The PDK used here is IHP SG13G2 with a modified .lib file: the timing, capacitance and power values were changed, while the .lef, .gds and wire RC files are unchanged. All results below are for the modified .lib, and differ from what the original PDK gives.

$ cat src/rtl/rvvi_pkg.sv
// Shared types and constants for the RVVI retire tracer.
package rvvi_pkg;

    localparam int unsigned MAX_XLEN = 64;
    localparam int unsigned MAX_ILEN = 64;

    localparam logic [1:0] IXL_32 = 2'b01;
    localparam logic [1:0] IXL_64 = 2'b10;

    typedef enum logic [1:0] {
        ST_EMPTY  = 2'd0,
        ST_HELD   = 2'd1,
        ST_HALTED = 2'd2
    } state_e;

    // One captured retire event, stored at maximum width and narrowed on use.
    typedef struct packed {
        logic [MAX_XLEN-1:0] pc;
        logic [MAX_ILEN-1:0] insn;
        logic                trap;
        logic [1:0]          mode;
        logic                rd_we;
        logic [4:0]          rd_addr;
        logic [MAX_XLEN-1:0] rd_data;
        logic                csr_we;
        logic [11:0]         csr_addr;
        logic [MAX_XLEN-1:0] csr_data;
    } hold_t;

    // Fall-through PC: 4 for a full-length encoding, 2 for a compressed one.
    function automatic logic [MAX_XLEN-1:0] next_pc(input logic [MAX_XLEN-1:0] pc,
                                                    input logic [1:0]          insn_lo);
        return pc + ((insn_lo == 2'b11) ? MAX_XLEN'(4) : MAX_XLEN'(2));
    endfunction

endpackage

$ cat src/rtl/rvvi_retire_tracer.sv
// Converts a core retire stream into RVVI trace records, delaying each
// instruction by one retire so that its pc_wdata is the next retired PC.
module rvvi_retire_tracer
    import rvvi_pkg::*;
#(
    parameter int unsigned XLEN = 32,
    parameter int unsigned ILEN = 32
) (
    input  logic                       clk,
    input  logic                       reset,
    input  logic                       ret_valid,
    input  logic [XLEN-1:0]            ret_pc,
    input  logic [ILEN-1:0]            ret_insn,
    input  logic                       ret_trap,
    input  logic [1:0]                 ret_mode,
    input  logic                       ret_rd_we,
    input  logic [4:0]                 ret_rd_addr,
    input  logic [XLEN-1:0]            ret_rd_data,
    input  logic                       ret_csr_we,
    input  logic [11:0]                ret_csr_addr,
    input  logic [XLEN-1:0]            ret_csr_data,
    input  logic                       halt_req,
    output logic                       valid,
    output logic [63:0]                order,
    output logic [ILEN-1:0]            insn,
    output logic                       trap,
    output logic                       halt,
    output logic [1:0]                 mode,
    output logic [1:0]                 ixl,
    output logic [XLEN-1:0]            pc_rdata,
    output logic [XLEN-1:0]            pc_wdata,
    output logic [31:0][XLEN-1:0]      x_wdata,
    output logic [31:0]                x_wb,
    output logic                       csr_wb,
    output logic [11:0]                csr_addr,
    output logic [XLEN-1:0]            csr_wdata
);

    localparam logic [1:0] IXL = (XLEN == 64) ? IXL_64 : IXL_32;

    state_e          state_q, state_d;
    hold_t           hold_q, hold_d;
    hold_t           cap;
    logic            pend_q, pend_d;
    logic            emit;
    logic            flush;
    logic            gpr_we;
    logic            csr_rep;
    logic [XLEN-1:0] pc_next;

    // Next-state logic: capture, emit-and-recapture, or flush the hold entry.
    always_comb begin
        state_d = state_q;
        hold_d  = hold_q;
        pend_d  = pend_q;
        emit    = 1'b0;
        flush   = 1'b0;
        cap     = '{
            pc:       MAX_XLEN'(ret_pc),
            insn:     MAX_ILEN'(ret_insn),
            trap:     ret_trap,
            mode:     ret_mode,
            rd_we:    ret_rd_we,
            rd_addr:  ret_rd_addr,
            rd_data:  MAX_XLEN'(ret_rd_data),
            csr_we:   ret_csr_we,
            csr_addr: ret_csr_addr,
            csr_data: MAX_XLEN'(ret_csr_data)
        };
        case (state_q)
            ST_EMPTY: begin
                if (ret_valid) begin
                    hold_d  = cap;
                    pend_d  = halt_req;
                    state_d = ST_HELD;
                end else if (halt_req) begin
                    state_d = ST_HALTED;
                end
            end
            ST_HELD: begin
                if (pend_q) begin
                    // Deferred halt wins over anything presented this cycle.
                    emit    = 1'b1;
                    flush   = 1'b1;
                    pend_d  = 1'b0;
                    state_d = ST_HALTED;
                end else if (ret_valid) begin
                    emit   = 1'b1;
                    hold_d = cap;
                    pend_d = halt_req;
                end else if (halt_req) begin
                    emit    = 1'b1;
                    flush   = 1'b1;
                    state_d = ST_HALTED;
                end
            end
            default: begin
            end
        endcase
        pc_next = flush ? XLEN'(next_pc(hold_q.pc, hold_q.insn[1:0])) : ret_pc;
        gpr_we  = emit && hold_q.rd_we && !hold_q.trap && (hold_q.rd_addr != 5'd0);
        csr_rep = emit && hold_q.csr_we && !hold_q.trap;
    end

    // State, hold entry, shadow GPRs and registered RVVI outputs.
    always_ff @(posedge clk) begin
        if (reset) begin
            state_q   <= ST_EMPTY;
            hold_q    <= '0;
            pend_q    <= 1'b0;
            valid     <= 1'b0;
            order     <= 64'd0;
            insn      <= '0;
            trap      <= 1'b0;
            halt      <= 1'b0;
            mode      <= 2'b00;
            ixl       <= IXL;
            pc_rdata  <= '0;
            pc_wdata  <= '0;
            x_wdata   <= '0;
            x_wb      <= 32'd0;
            csr_wb    <= 1'b0;
            csr_addr  <= 12'd0;
            csr_wdata <= '0;
        end else begin
            state_q <= state_d;
            hold_q  <= hold_d;
            pend_q  <= pend_d;
            valid   <= emit;
            halt    <= flush;
            ixl     <= IXL;
            x_wb    <= 32'd0;
            csr_wb  <= 1'b0;
            if (emit) begin
                order     <= order + 64'd1;
                insn      <= ILEN'(hold_q.insn);
                trap      <= hold_q.trap;
                mode      <= hold_q.mode;
                pc_rdata  <= XLEN'(hold_q.pc);
                pc_wdata  <= pc_next;
                x_wb      <= gpr_we ? (32'b1 << hold_q.rd_addr) : 32'd0;
                csr_wb    <= csr_rep;
                csr_addr  <= hold_q.csr_addr;
                csr_wdata <= XLEN'(hold_q.csr_data);
                if (gpr_we) begin
                    x_wdata[hold_q.rd_addr] <= XLEN'(hold_q.rd_data);
                end
            end
        end
    end

endmodule

$ cat config.mk
export PLATFORM = ihp-sg13g2
export DESIGN_NAME = rvvi_retire_tracer
export DESIGN_NICKNAME = d
export VERILOG_FILES = /design/src/rtl/rvvi_pkg.sv /design/src/rtl/rvvi_retire_tracer.sv
export SDC_FILE = /design/constraint.sdc
export NUM_CORES = 2
export LEC_CHECK = 0
export BUFFER_PORTS_ARGS = -buffer_cell sg13g2_buf_1
export CORE_AREA = 18 18 467 470
export DETAILED_ROUTE_END_ITERATION = 10
export DIE_AREA = 0 0 485 488
export LIB_FILES = /design/modified/sg13g2_stdcell_typ_1p20V_25C.lib
export PLACE_DENSITY = 0.83
export SYNTH_ARGS = -nofsm -noshare
export SYNTH_HDL_FRONTEND = slang
export SYNTH_SLANG_ARGS = --single-unit
$ cat constraint.sdc
create_clock -name clk -period 3.3 [get_ports clk]
set_input_delay 0.66 -clock clk [delete_from_list [all_inputs] [get_ports clk]]
set_output_delay 0.66 -clock clk [all_outputs]
set_load 0.05 [all_outputs]
$ cat ihp-sg13g2_excerpts/config.mk
# Excerpt of ihp-sg13g2/config.mk
# The design's config.mk overrides what is set with ?=.
export DONT_USE_CELLS += \
sg13g2_lgcp_1 \
sg13g2_sighold \
sg13g2_slgcp_1 \
sg13g2_dfrbp_2
export IO_PLACER_V ?= Metal2
export IO_PLACER_H ?= Metal3
export MIN_ROUTING_LAYER    ?= Metal2
export MAX_ROUTING_LAYER    ?= Metal5
$ cat ihp-sg13g2_excerpts/tech.lef
# Excerpt of ihp-sg13g2/lef/sg13g2_tech.lef
LAYER Metal2
  TYPE ROUTING ;
  DIRECTION VERTICAL ;
  PITCH 0.48 ;
  WIDTH 0.20 ;
END Metal2
LAYER Metal3
  TYPE ROUTING ;
  DIRECTION HORIZONTAL ;
  PITCH 0.42 ;
  WIDTH 0.20 ;
END Metal3
LAYER Metal4
  TYPE ROUTING ;
  DIRECTION VERTICAL ;
  PITCH 0.48 ;
  WIDTH 0.20 ;
END Metal4
LAYER Metal5
  TYPE ROUTING ;
  DIRECTION HORIZONTAL ;
  PITCH 0.42 ;
  WIDTH 0.20 ;
END Metal5
# Excerpt of ihp-sg13g2/lef/sg13g2_stdcell.lef
SITE CoreSite
  CLASS CORE ;
  SIZE 0.48 BY 3.78 ;
END CoreSite
$ cat ihp-sg13g2_excerpts/setRC.tcl
# Excerpt of ihp-sg13g2/setRC.tcl
# kohm/um and pF/um, for estimates until the routed wires are extracted.
set_layer_rc -layer Metal2 -resistance 2.53519E-03 -capacitance 1.69121E-04
set_layer_rc -layer Metal3 -resistance 1.54329E-03 -capacitance 1.82832E-04
set_layer_rc -layer Metal4 -resistance 6.31424E-04 -capacitance 1.66454E-04
set_layer_rc -layer Metal5 -resistance 6.84051E-04 -capacitance 8.57431E-05
set_wire_rc -signal -resistance 2.07259E-03 -capacitance 1.73072E-04
set_wire_rc -clock -resistance 2.48603E-03 -capacitance 1.44812E-04
$ cat ihp-sg13g2_excerpts/modified/cells.lib
/* Modified .lib (not the original IHP SG13G2 values) */
/* Excerpt of the modified library that the flow read. It holds, for a selection of cell families,
   the type with the most instances after synthesis. It also covers part of the worst setup path
   after synthesis. Some of that path's arcs have their delay table, with only the index points near
   the path's slews and loads. Of an arc's conditions, only those that set its delay on the path are
   kept. The other tables are samples, cut to their first index points. Everything else is left out.
   */
/* /design/modified/sg13g2_stdcell_typ_1p20V_25C.lib (modified) */
library (sg13g2_stdcell_typ_1p20V_25C) {
  delay_model : table_lookup;
  capacitive_load_unit (1,pf);
  leakage_power_unit : "1pW";
  time_unit : "1ns";
  voltage_unit : "1V";
  nom_voltage : 1.2;
  power_lut_template (POWER_7x7ds1) {
    variable_1 : input_transition_time;
    variable_2 : total_output_net_capacitance;
  }
  lu_table_template (TIMING_DELAY_7x7ds1) {
    variable_1 : input_net_transition;
    variable_2 : total_output_net_capacitance;
  }
  power_lut_template (passive_POWER_7x1ds1) {
    variable_1 : input_transition_time;
  }
  cell (sg13g2_a21oi_1) {
    area : 9.072;
    cell_leakage_power : 78.9891;
    pin (Y) {
      direction : "output";
      function : "!((A1*A2)+B1)";
      timing () {
        related_pin : "A1";
        timing_sense : negative_unate;
        timing_type : combinational;
        cell_rise (TIMING_DELAY_7x7ds1) {
          index_1 ("0.0186, 0.0966");
          index_2 ("0.001, 0.0234");
          values ( \
            "0.0581686, 0.221592", \
            "0.0900833, 0.261841" \
          );
        }
      }
      internal_power () {
        related_pin : "B1";
        rise_power (POWER_7x7ds1) {
          index_1 ("0.0186, 0.0966, 0.174");
          index_2 ("0.001, 0.0234");
          values ( \
            "0.00167563, 0.00200996", \
            "0.00163122, 0.00182401", \
            "0.00174628, 0.00176681" \
          );
        }
      }
    }
    pin (A1) {
      direction : "input";
      capacitance : 0.00253169;
    }
    pin (A2) {
      direction : "input";
      capacitance : 0.00256157;
    }
    pin (B1) {
      direction : "input";
      capacitance : 0.00241776;
    }
  }
  cell (sg13g2_and2_1) {
    area : 9.072;
    cell_leakage_power : 64.6767;
    pin (X) {
      direction : "output";
      function : "(A*B)";
    }
    pin (A) {
      direction : "input";
      capacitance : 0.00249171;
    }
    pin (B) {
      direction : "input";
      capacitance : 0.0024854;
    }
  }
  cell (sg13g2_and4_1) {
    area : 14.5152;
    pin (X) {
      direction : "output";
      function : "(A*B*C*D)";
      timing () {
        related_pin : "B";
        timing_sense : positive_unate;
        timing_type : combinational;
        cell_rise (TIMING_DELAY_7x7ds1) {
          index_1 ("0.0186, 0.0966");
          index_2 ("0.001, 0.0234");
          values ( \
            "0.201581, 0.333059", \
            "0.248133, 0.380061" \
          );
        }
      }
      timing () {
        related_pin : "D";
        timing_sense : positive_unate;
        timing_type : combinational;
        cell_rise (TIMING_DELAY_7x7ds1) {
          index_1 ("0.0186, 0.0966, 0.174");
          index_2 ("0.001, 0.0234");
          values ( \
            "0.220677, 0.351574", \
            "0.264838, 0.39634", \
            "0.297272, 0.430427" \
          );
        }
      }
    }
    pin (A) {
      direction : "input";
      capacitance : 0.00232237;
    }
    pin (B) {
      direction : "input";
      capacitance : 0.00244587;
    }
    pin (C) {
      direction : "input";
      capacitance : 0.00244137;
    }
    pin (D) {
      direction : "input";
      capacitance : 0.00244917;
    }
  }
  cell (sg13g2_buf_1) {
    area : 7.2576;
    cell_leakage_power : 55.1585;
    pin (X) {
      direction : "output";
      function : "A";
    }
    pin (A) {
      direction : "input";
      capacitance : 0.00192388;
    }
  }
  cell (sg13g2_buf_2) {
    area : 9.072;
    pin (X) {
      direction : "output";
      function : "A";
      timing () {
        related_pin : "A";
        timing_sense : positive_unate;
        timing_type : combinational;
        cell_rise (TIMING_DELAY_7x7ds1) {
          index_1 ("0.0186, 0.0966");
          index_2 ("0.001, 0.0468");
          values ( \
            "0.056629, 0.127464", \
            "0.0944435, 0.16637" \
          );
        }
      }
    }
    pin (A) {
      direction : "input";
      capacitance : 0.00222637;
    }
  }
  cell (sg13g2_dfrbpq_1) {
    area : 48.9888;
    cell_leakage_power : 275.679;
    pin (Q) {
      direction : "output";
      function : "IQ";
      timing () {
        related_pin : "CLK";
        timing_sense : non_unate;
        timing_type : rising_edge;
        cell_rise (TIMING_DELAY_7x7ds1) {
          index_1 ("0.0186, 0.0966");
          index_2 ("0.039, 0.0648");
          values ( \
            "0.405254, 0.515215", \
            "0.463795, 0.573208" \
          );
        }
      }
    }
    pin (CLK) {
      direction : "input";
      capacitance : 0.00279738;
      internal_power () {
        rise_power (passive_POWER_7x1ds1) {
          index_1 ("0.0186, 0.0966, 0.174");
          values ( \
            "0.00850604, 0.00820859, 0.00822891" \
          );
        }
      }
    }
    pin (D) {
      direction : "input";
      capacitance : 0.00143382;
    }
    pin (RESET_B) {
      direction : "input";
      capacitance : 0.00513753;
    }
    ff (IQ,IQN) {
      clear : "RESET_B'";
      clocked_on : "CLK";
      next_state : "D";
    }
  }
  cell (sg13g2_inv_1) {
    area : 5.4432;
    cell_leakage_power : 42.2121;
    pin (Y) {
      direction : "output";
      function : "!(A)";
      timing () {
        related_pin : "A";
        timing_sense : negative_unate;
        timing_type : combinational;
        cell_rise (TIMING_DELAY_7x7ds1) {
          index_1 ("0.0186, 0.0966, 0.174");
          index_2 ("0.001, 0.0234, 0.039");
          values ( \
            "0.0232381, 0.0959335, 0.144795", \
            "0.0450117, 0.143938, 0.194746", \
            "0.055889, 0.181964, 0.238698" \
          );
        }
      }
    }
    pin (A) {
      direction : "input";
      capacitance : 0.00229396;
    }
  }
  cell (sg13g2_mux2_1) {
    area : 18.144;
    cell_leakage_power : 135.486;
    pin (X) {
      direction : "output";
      function : "(!S*A0)+(S*A1)";
      timing () {
        related_pin : "S";
        timing_sense : negative_unate;
        timing_type : combinational;
        when : "(A0 * !A1)";
        cell_fall (TIMING_DELAY_7x7ds1) {
          index_1 ("0.0966, 0.174");
          index_2 ("0.001, 0.0234");
          values ( \
            "0.166832, 0.230857", \
            "0.187468, 0.251378" \
          );
        }
      }
    }
    pin (A0) {
      direction : "input";
      capacitance : 0.00283616;
    }
    pin (A1) {
      direction : "input";
      capacitance : 0.0029423;
    }
    pin (S) {
      direction : "input";
      capacitance : 0.00515132;
    }
  }
  cell (sg13g2_nand2_1) {
    area : 7.2576;
    cell_leakage_power : 38.9979;
    pin (Y) {
      direction : "output";
      function : "!(A*B)";
      internal_power () {
        related_pin : "B";
        rise_power (POWER_7x7ds1) {
          index_1 ("0.0186, 0.0966, 0.174");
          index_2 ("0.001, 0.0234, 0.039");
          values ( \
            "0.00174552, 0.00187754, 0.00185545", \
            "0.00160901, 0.00175573, 0.00176038", \
            "0.00171311, 0.00170054, 0.00173375" \
          );
        }
      }
    }
    pin (A) {
      direction : "input";
      capacitance : 0.00213559;
    }
    pin (B) {
      direction : "input";
      capacitance : 0.00220381;
    }
  }
  cell (sg13g2_nand4_1) {
    area : 10.8864;
    pin (Y) {
      direction : "output";
      function : "!(A*B*C*D)";
      timing () {
        related_pin : "D";
        timing_sense : negative_unate;
        timing_type : combinational;
        cell_fall (TIMING_DELAY_7x7ds1) {
          index_1 ("0.0186, 0.0966");
          index_2 ("0.001, 0.0234");
          values ( \
            "0.079638, 0.250454", \
            "0.104442, 0.278386" \
          );
        }
      }
    }
    pin (A) {
      direction : "input";
      capacitance : 0.00212456;
    }
    pin (B) {
      direction : "input";
      capacitance : 0.00222765;
    }
    pin (C) {
      direction : "input";
      capacitance : 0.00224151;
    }
    pin (D) {
      direction : "input";
      capacitance : 0.00221951;
    }
  }
  cell (sg13g2_nor2_1) {
    area : 7.2576;
    cell_leakage_power : 34.8279;
    pin (Y) {
      direction : "output";
      function : "!(A+B)";
    }
    pin (A) {
      direction : "input";
      capacitance : 0.00237173;
    }
    pin (B) {
      direction : "input";
      capacitance : 0.00227687;
    }
  }
  cell (sg13g2_nor4_2) {
    area : 21.7728;
    pin (Y) {
      direction : "output";
      function : "!(A+B+C+D)";
      timing () {
        related_pin : "C";
        timing_sense : negative_unate;
        timing_type : combinational;
        cell_rise (TIMING_DELAY_7x7ds1) {
          index_1 ("0.0186, 0.0966, 0.174");
          index_2 ("0.001, 0.0468");
          values ( \
            "0.131745, 0.527769", \
            "0.165838, 0.565386", \
            "0.188755, 0.60036" \
          );
        }
      }
    }
    pin (A) {
      direction : "input";
      capacitance : 0.00449193;
    }
    pin (B) {
      direction : "input";
      capacitance : 0.00445938;
    }
    pin (C) {
      direction : "input";
      capacitance : 0.00442421;
    }
    pin (D) {
      direction : "input";
      capacitance : 0.0043165;
    }
  }
  cell (sg13g2_o21ai_1) {
    area : 9.072;
    cell_leakage_power : 73.4512;
    pin (Y) {
      direction : "output";
      function : "!((A1+A2)*B1)";
      timing () {
        related_pin : "A1";
        timing_sense : negative_unate;
        timing_type : combinational;
        cell_rise (TIMING_DELAY_7x7ds1) {
          index_1 ("0.0186, 0.0966");
          index_2 ("0.001, 0.0234, 0.039");
          values ( \
            "0.112962, 0.37793, 0.559363", \
            "0.161139, 0.432694, 0.614606" \
          );
        }
      }
    }
    pin (A1) {
      direction : "input";
      capacitance : 0.00242752;
    }
    pin (A2) {
      direction : "input";
      capacitance : 0.00240523;
    }
    pin (B1) {
      direction : "input";
      capacitance : 0.00231093;
    }
  }
  cell (sg13g2_or2_1) {
    area : 9.072;
    cell_leakage_power : 83.8734;
    pin (X) {
      direction : "output";
      function : "(A+B)";
      timing () {
        related_pin : "A";
        timing_sense : positive_unate;
        timing_type : combinational;
        cell_rise (TIMING_DELAY_7x7ds1) {
          index_1 ("0.0186, 0.0966");
          index_2 ("0.001, 0.0234, 0.039");
          values ( \
            "0.0631307, 0.137022, 0.185667", \
            "0.104754, 0.179231, 0.227936" \
          );
        }
      }
    }
    pin (A) {
      direction : "input";
      capacitance : 0.00192563;
    }
    pin (B) {
      direction : "input";
      capacitance : 0.00179175;
    }
  }
  cell (sg13g2_tiehi) {
    area : 7.2576;
    cell_leakage_power : 20.9038;
    pin (L_HI) {
      direction : "output";
      function : "1";
    }
  }
  cell (sg13g2_xnor2_1) {
    area : 14.5152;
    cell_leakage_power : 114.913;
    pin (Y) {
      direction : "output";
      function : "!(A^B)";
      timing () {
        related_pin : "A";
        timing_sense : non_unate;
        timing_type : combinational;
        cell_rise (TIMING_DELAY_7x7ds1) {
          index_1 ("0.0186, 0.0966");
          index_2 ("0.001, 0.0234, 0.039");
          values ( \
            "0.0538521, 0.184551, 0.273584", \
            "0.0811184, 0.216397, 0.30579" \
          );
        }
      }
    }
    pin (A) {
      direction : "input";
      capacitance : 0.00528448;
    }
    pin (B) {
      direction : "input";
      capacitance : 0.00478301;
    }
  }
}
# results with the modified .lib
* Word level (Yosys, flattened, before mapping)
Cells that the tools add are included.
** Word-level totals
- Bits of input ports :: 154
- Word-level logic and storage cells :: 108
- Output and inout port bits :: 1268
- Flip-flop bits (word level) :: 1547
** Cells by class
- Shift operators :: 1
- Magnitude comparators :: 2
- Eq/ne operators :: 5
- Reductions and logical operators :: 16
- Bitwise gates (word level) :: 2
- Add/subtract/negate cells :: 2
- Mux-type cells :: 24
** Operators with widths (count)
- bitwise mux 1024 bit :: 1
- two-way mux 278 bit :: 2
- one-hot mux 278 bit (2 select lines) :: 1
- demux 32 bit (select 5 bit) :: 1
- adder 64 x 1 -> 64 bit, second input constant :: 1
- two-way mux 32 bit :: 2
- adder 32 x 3 -> 32 bit :: 1
- left shift 1 x 5 -> 32 bit, first input constant :: 1
- two-way mux 1 bit :: 10
- two-way mux 2 bit :: 4
- AND reduction 2 bit :: 4
- logical AND 1 bit :: 6
- less-than comparator 5 x 6 -> 1 bit, second input constant :: 1
- greater-or-equal comparator 5 x 1 -> 1 bit, second input constant :: 1
- nonzero test 5 bit :: 1
- != test 2 bit, second input constant :: 2
- one-hot mux 2 bit (2 select lines) :: 1
- two-way mux 3 bit :: 1
- != test 3 bit, second input constant :: 1
- OR reduction 3 bit :: 1
- equality test 2 x 1 -> 1 bit, second input constant :: 1
- equality test 2 bit, second input constant :: 1
- zero test 2 bit :: 1
- NOT 1 bit :: 2
- other kinds (4) :: 4

* Longest topological paths before layout
- Word-level depth :: 9
- Depth in mapped cells :: 12
- Depth with buffers taken out :: 7

* Worst setup path after synthesis
OpenSTA, ideal clock, no wires.
- Path kind :: flip-flop to flip-flop
- Start point :: reg order[48]
- End point :: reg order[59]
- Arrival time :: 1.844 ns
- Stages on the path, launching flop included :: 10
- Period minus slack after synthesis :: 2.030 ns
- Library setup time :: 0.187 ns
- Data required time :: 3.113 ns
- Setup slack :: 1.270 ns
- Path buffers :: 4
- Cells stage by stage :: dfrbpq_1 buf_4 and4_1 buf_2 and4_1 buf_2 nand4_1 buf_2 nor4_2 mux2_1
** On the way
- Cells in the longest elaborated chain, start to end :: 1
** Ends and longest elaborated chain
- from (decl) :: RTL line rvvi_retire_tracer.sv:24 : output logic [63:0] order,
- from (signal assigned) :: RTL line rvvi_retire_tracer.sv:135 : order <= order + 64'd1;
- adder 64 x 1 -> 64 bit :: RTL line rvvi_retire_tracer.sv:135
Every way passes these cells.
A chain may end at the register's enable or synchronous reset.

* Worst setup path in the final report
- Start point :: reg hold_q[141] (netlist name)
- End point :: reg x_wdata[541] (netlist name)
** On the way
- Cells in the longest elaborated chain, start to end :: 5
- Elaborated cells between the ends (all ways) :: 9
- Classes of those cells :: 2 x order compare; 3 x mux; 4 x reduce/logical
** Ends and longest elaborated chain
- from (decl) :: RTL line rvvi_retire_tracer.sv:42 : hold_t hold_q, hold_d;
- from (signal assigned) :: RTL line rvvi_retire_tracer.sv:127 : hold_q <= hold_d;
- less-than comparator 5 x 6 -> 1 bit (not written as such) or greater-or-equal comparator 5 x 1 -> 1 bit (tied branches) :: RTL line rvvi_retire_tracer.sv:146 : x_wdata[hold_q.rd_addr] <= XLEN'(hold_q.rd_data);
- logical AND 1 bit (not written as such) :: RTL line rvvi_retire_tracer.sv:146
- two-way mux 32 bit (not written as such) :: RTL line rvvi_retire_tracer.sv:146
- demux 32 bit (select 5 bit) :: RTL line rvvi_retire_tracer.sv:146
- bitwise mux 1024 bit :: RTL line rvvi_retire_tracer.sv:146
- to (signal, indexed assignment) :: RTL line rvvi_retire_tracer.sv:146
- to (decl) :: RTL line rvvi_retire_tracer.sv:32 : output logic [31:0][XLEN-1:0] x_wdata,
Several ways; a longest one is shown, not always the timed one.

* Use of the excerpt's cells after synthesis
** Instances and area
- nand2_1 :: count 2560, area of all instances 18579.5 sq um
- dfrbpq_1 :: count 1387, area of all instances 67947.5 sq um
- a21oi_1 :: count 1277, area of all instances 11584.9 sq um
- buf_1 :: count 401, area of all instances 2910.3 sq um
- buf_2 :: count 287, area of all instances 2603.7 sq um
- nor2_1 :: count 135, area of all instances 979.8 sq um
- o21ai_1 :: count 49, area of all instances 444.5 sq um
- xnor2_1 :: count 35, area of all instances 508.0 sq um
- inv_1 :: count 35, area of all instances 190.5 sq um
- nand4_1 :: count 33, area of all instances 359.3 sq um
- or2_1 :: count 29, area of all instances 263.1 sq um
- mux2_1 :: count 25, area of all instances 453.6 sq um
- and2_1 :: count 16, area of all instances 145.2 sq um
- and4_1 :: count 11, area of all instances 159.7 sq um
- nor4_2 :: count 9, area of all instances 196.0 sq um
- tiehi :: count 1, area of all instances 7.3 sq um
- other types (23) :: count 325, area of all instances 4284.9 sq um
- all cells :: count 6615, area of all instances 111617.6 sq um

* Worst setup path after synthesis, arc by arc
OpenSTA, ideal clock, no wires.
** Start of the path
- Path kind :: flip-flop to flip-flop
- Clock arrival at the launching flip-flop :: 0.0000 ns
** Arcs
- dfrbpq_1 :: arc CLK to Q, edges rise to rise, slew at the input 0.0000 ns, load 0.0533 pF, cell delay 0.4522 ns, output arrival 0.4522 ns
- buf_4 :: arc A to X, edges rise to rise, slew at the input 0.3410 ns, load 0.0089 pF, cell delay 0.1976 ns, output arrival 0.6498 ns
- and4_1 :: arc B to X, edges rise to rise, slew at the input 0.0425 ns, load 0.0023 pF, cell delay 0.2233 ns, output arrival 0.8731 ns
- buf_2 :: arc A to X, edges rise to rise, slew at the input 0.0659 ns, load 0.0071 pF, cell delay 0.0891 ns, output arrival 0.9622 ns
- and4_1 :: arc D to X, edges rise to rise, slew at the input 0.0291 ns, load 0.0023 pF, cell delay 0.2340 ns, output arrival 1.1962 ns
- buf_2 :: arc A to X, edges rise to rise, slew at the input 0.0687 ns, load 0.0116 pF, cell delay 0.0974 ns, output arrival 1.2936 ns
- nand4_1 :: arc D to Y, edges rise to fall, slew at the input 0.0377 ns, load 0.0022 pF, cell delay 0.0948 ns, output arrival 1.3884 ns
- buf_2 :: arc A to X, edges fall to fall, slew at the input 0.0652 ns, load 0.0112 pF, cell delay 0.0975 ns, output arrival 1.4860 ns
- nor4_2 :: arc C to Y, edges fall to rise, slew at the input 0.0322 ns, load 0.0052 pF, cell delay 0.1740 ns, output arrival 1.6600 ns
- mux2_1 :: arc S to X, edges rise to fall, slew at the input 0.1550 ns, load 0.0014 pF, cell delay 0.1837 ns, output arrival 1.8436 ns
** At the end point
- Arrival time :: 1.8436 ns
- Data required time :: 3.1132 ns
- Setup slack :: 1.2696 ns

# results with the modified .lib
==> summary.md <==
| Metric | Value |
|---|---|
| Outcome | `complete, but fails checks` |
| Failing checks | `max-fanout violations` |
| Initial antenna violation count | `1` |
| Vias per Instance | `5.97` |
| Mapped Cells | `6,615` |
| First-pass GRT wire length | `482,000 um` |
| Clk_skew | `0.0170 ns` |
| # rows | `119` |
| Worst setup SP type | `register` |
| TNS Setup | `0 ns` |
| Switching share of power | `19.3%` |
| Clock buffer count from CTS | `223` |
| Synth cell count leaders | `nand2_1 (2,560), dfrbpq_1 (1,387), a21oi_1 (1,277)` |
| Worst vdd ir | `0.0105 V` |
| Final hold violation count | `0` |
| Crit path kind | `reg2reg` |
| Final Critical Period | `2.78 ns` |
| Prevailing post-synth register cell | `dfrbpq_1` |
| Fillers | `8,787` |
| Setup crit end kind | `register` |
| Proportion of power drawn by flip-flops and latches | `55.8%` |
| Area of the die | `237,000 um^2` |
| WP data required | `3.50 ns` |
| WL final | `345,000 um` |
| Psw | `6.18 mW` |
| TritonRoute pass-1 iters | `5` |
| CORE AREA | `202,000 um^2` |
| Boundary pin count | `1,422` |
| Largest cells by area after synthesis | `dfrbpq_1 (61%), nand2_1 (17%), a21oi_1 (10%), buf_1 (2.6%), buf_2 (2.3%)` |
| Worst-skew pair later-pin latency | `0.42 ns` |
| Storage element area | `67,900 um^2` |
| Total power | `31.9 mW` |
| Clock root buffer | `buf_16` |
| Logic pwr share | `3.9%` |
| Max-cap violations | `0` |
| Worst path cell trace | `nor2_1, nand4_1, buf_1, nor2_1, buf_1, buf_1, nand2_1, a21oi_1` |
| Area Growth Syn to Fin | `26.8%` |
| Slew @ Worst Pin | `0.661 ns` |
| CTS-repair resized insts | `0` |
| Critical Path AT | `2.98 ns` |
| Chip height | `488 um` |
| HP Class | `reg2reg` |
| Sequential area share after synthesis | `60.9%` |
| IO Port Bufs | `1,387` |
| F_max | `359 MHz` |
| Reg2reg start | `hold_q[141]` |
| Most numerous cell in the Yosys netlist | `nand2_1` |
| Setup Buffers After CTS | `0` |
| Hold_buf cts | `0` |
| Tap cell count | `0` |
| GRT overflow | `0` |
| CTS tree | `done` |
| Crit-path max FO | `8` |
| Yosys top cell by area | `dfrbpq_1` |
| Vias in the first global route | `55,100` |
| Area of the multi-input gates | `36,000 um^2` |
| Seq cells post-synth | `1,387` |
| Final max-slew violation count | `0` |
| Post-synth top area share | `60.9%` |
| Htree depth | `5` |
| Initial DRC Count | `5,634` |
| Crit-path slowest cell | `nand4_1` |
| Clock tree buffer depth | `4` |
| Slew HR | `73.6%` |
| Tcrit/Tclk final | `84.4%` |
| Clock sink count | `1,387` |
| Pwr Density | `226 nW/um^2` |
| Post-synth design cell area | `112,000 um^2` |
| Pint | `25.8 mW` |
| # nets final | `9,841` |
| Slowest Stage Delay on Critical Path | `0.58 ns` |
| Hpwl dp | `275,000 um` |
| Leakage | `1940 nW` |
| All-layer global routing usage | `18.1%` |
| Critical path's most frequent cell | `buf_1` |
| Max-fanout violation count | `2` |
| Ratio of cells with drive above 1 in the final layout | `3.10%` |
| Synth cell types | `39` |
| Initial Util | `55.3%` |
| Synthesized area per cell | `16.9 um^2` |
| Clock transition at path regs | `0.03 ns` |
| RSZ-0062 raised after global routing | `no` |
| Antenna-violating nets left | `0` |
| Die W | `485 um` |
| Min-delay src | `hold_q[13]` |
| Residual DRC count | `0` |
| Crit path from | `hold_q[141]` |
| RD Place Congestion | `0.636` |
| Ys Warns | `1` |
| Via count | `57,900` |
| Clock share of power | `40.3%` |
| WL/cell | `35.5 um` |
| Final setup viols | `0` |
| Largest net degree at the start of global routing | `17` |
[worst max-delay path, delay by kind of cell, from the launching register on]
| kind | cells | cell delay, ns |
|---|---|---|
| buffers and inverters | 3 | 0.69 |
| DFF | 1 | 0.33 |
| and+or+nand+nor | 4 | 1.43 |
| AOI/OAI and AO/OA | 1 | 0.11 |
[flip-flops by register name, summed over array words and instances (netlist names), 12 cells and up]
name,count
order,64
pc_rdata,32
insn,32
x_wb,32
csr_addr,12
hold_q,150
csr_wdata,32
x_wdata,992
pc_wdata,32
[power groups by stage]
| stage | sequential, mW | clock, mW | combinational [mW] |
|---|---|---|---|
| floorplan | 18.0 | 0 | 0.658 |
| finish | 17.8 | 12.9 | 1.25 |
| CTS | 17.8 | 12.8 | 1.18 |
| global placement | 18.0 | 0 | 1.14 |
| global route | 17.9 | 13.4 | 1.36 |
| detailed placement | 18.0 | 0 | 1.16 |
[placed cells by master, fill, tap and decap left out, types with 16 or more instances in the layout]
| cell | n |
|---|---|
| a21oi_1 | 1277 |
| a22oi_1 | 18 |
| and2_1 | 16 |
| buf_1 | 2187 |
| buf_16 | 238 |
| buf_2 | 42 |
| dfrbpq_1 | 1387 |
| inv_1 | 35 |
| mux2_1 | 25 |
| nand2_1 | 2560 |
| nand3_1 | 33 |
| nand4_1 | 33 |
| nor2_1 | 135 |
| nor2b_1 | 22 |
| nor3_1 | 27 |
| nor4_1 | 22 |
| o21ai_1 | 49 |
| or2_1 | 29 |
| tiehi | 1388 |
| tielo | 34 |
| xnor2_1 | 35 |
[layout make-up]
class | count | area share [%]
clock buffer | 238 | 7.63
tie | 1422 | 7.29
multi-input combinational | 4388 | 25.4
timing repair buffer | 2229 | 11.5
antenna | 1 | 0.00385
inverter | 36 | 0.140
sequential | 1387 | 48.0
[metal layers]
layer / share of wire [%] / vias up / GRT usage, % / wire length [um]
Metal5: 0.71 / - / 0.238 / 2430
Metal4: 9.2 / 139 / 2.52 / 31800
Metal3: 45 / 3358 / 29.0 / 154000
Metal2: 45 / 27300 / 42.1 / 156000
Metal1: - / 27100 / - / -
[kinds of logic after synthesis]
logic type      synth area share [%]
compound gates                  11.1
flops                           60.9
xor+xnor                       0.624
simple gates                    20.1
mux                            0.406
buf+inv                         6.87
other cells                   0.0130
[path summary, 6_finish.rpt]
kind / end / slack, ns / cells past startpoint
setup / recovery: x_wdata[541] / 0.52 / 8
hold reg to reg: csr_wdata[13] / 0.41 / 2
setup reg to reg: x_wdata[541] / 0.52 / 8
hold / removal: csr_wdata[13] / 0.41 / 2
[through the flow]
| step | area (um^2) | utilization, % | hold WS (ns) | worst slack [ns] | std cells |
|---|---|---|---|---|---|
| global placement | 131000 | 64.8 | 0.390 | 0.273 | 9462 |
| floorplan | 122000 | - | 0.374 | 1.27 | 8035 |
| global route | 141000 | 70.2 | 0.360 | 0.275 | 9700 |
| CTS | 141000 | 70.2 | 0.342 | 0.515 | 9700 |
| finish | 142000 | 70.2 | 0.407 | 0.516 | 9701 |
| detailed placement | 131000 | 64.8 | 0.397 | 0.178 | 9462 |
(Power assumes the default switching activity.)
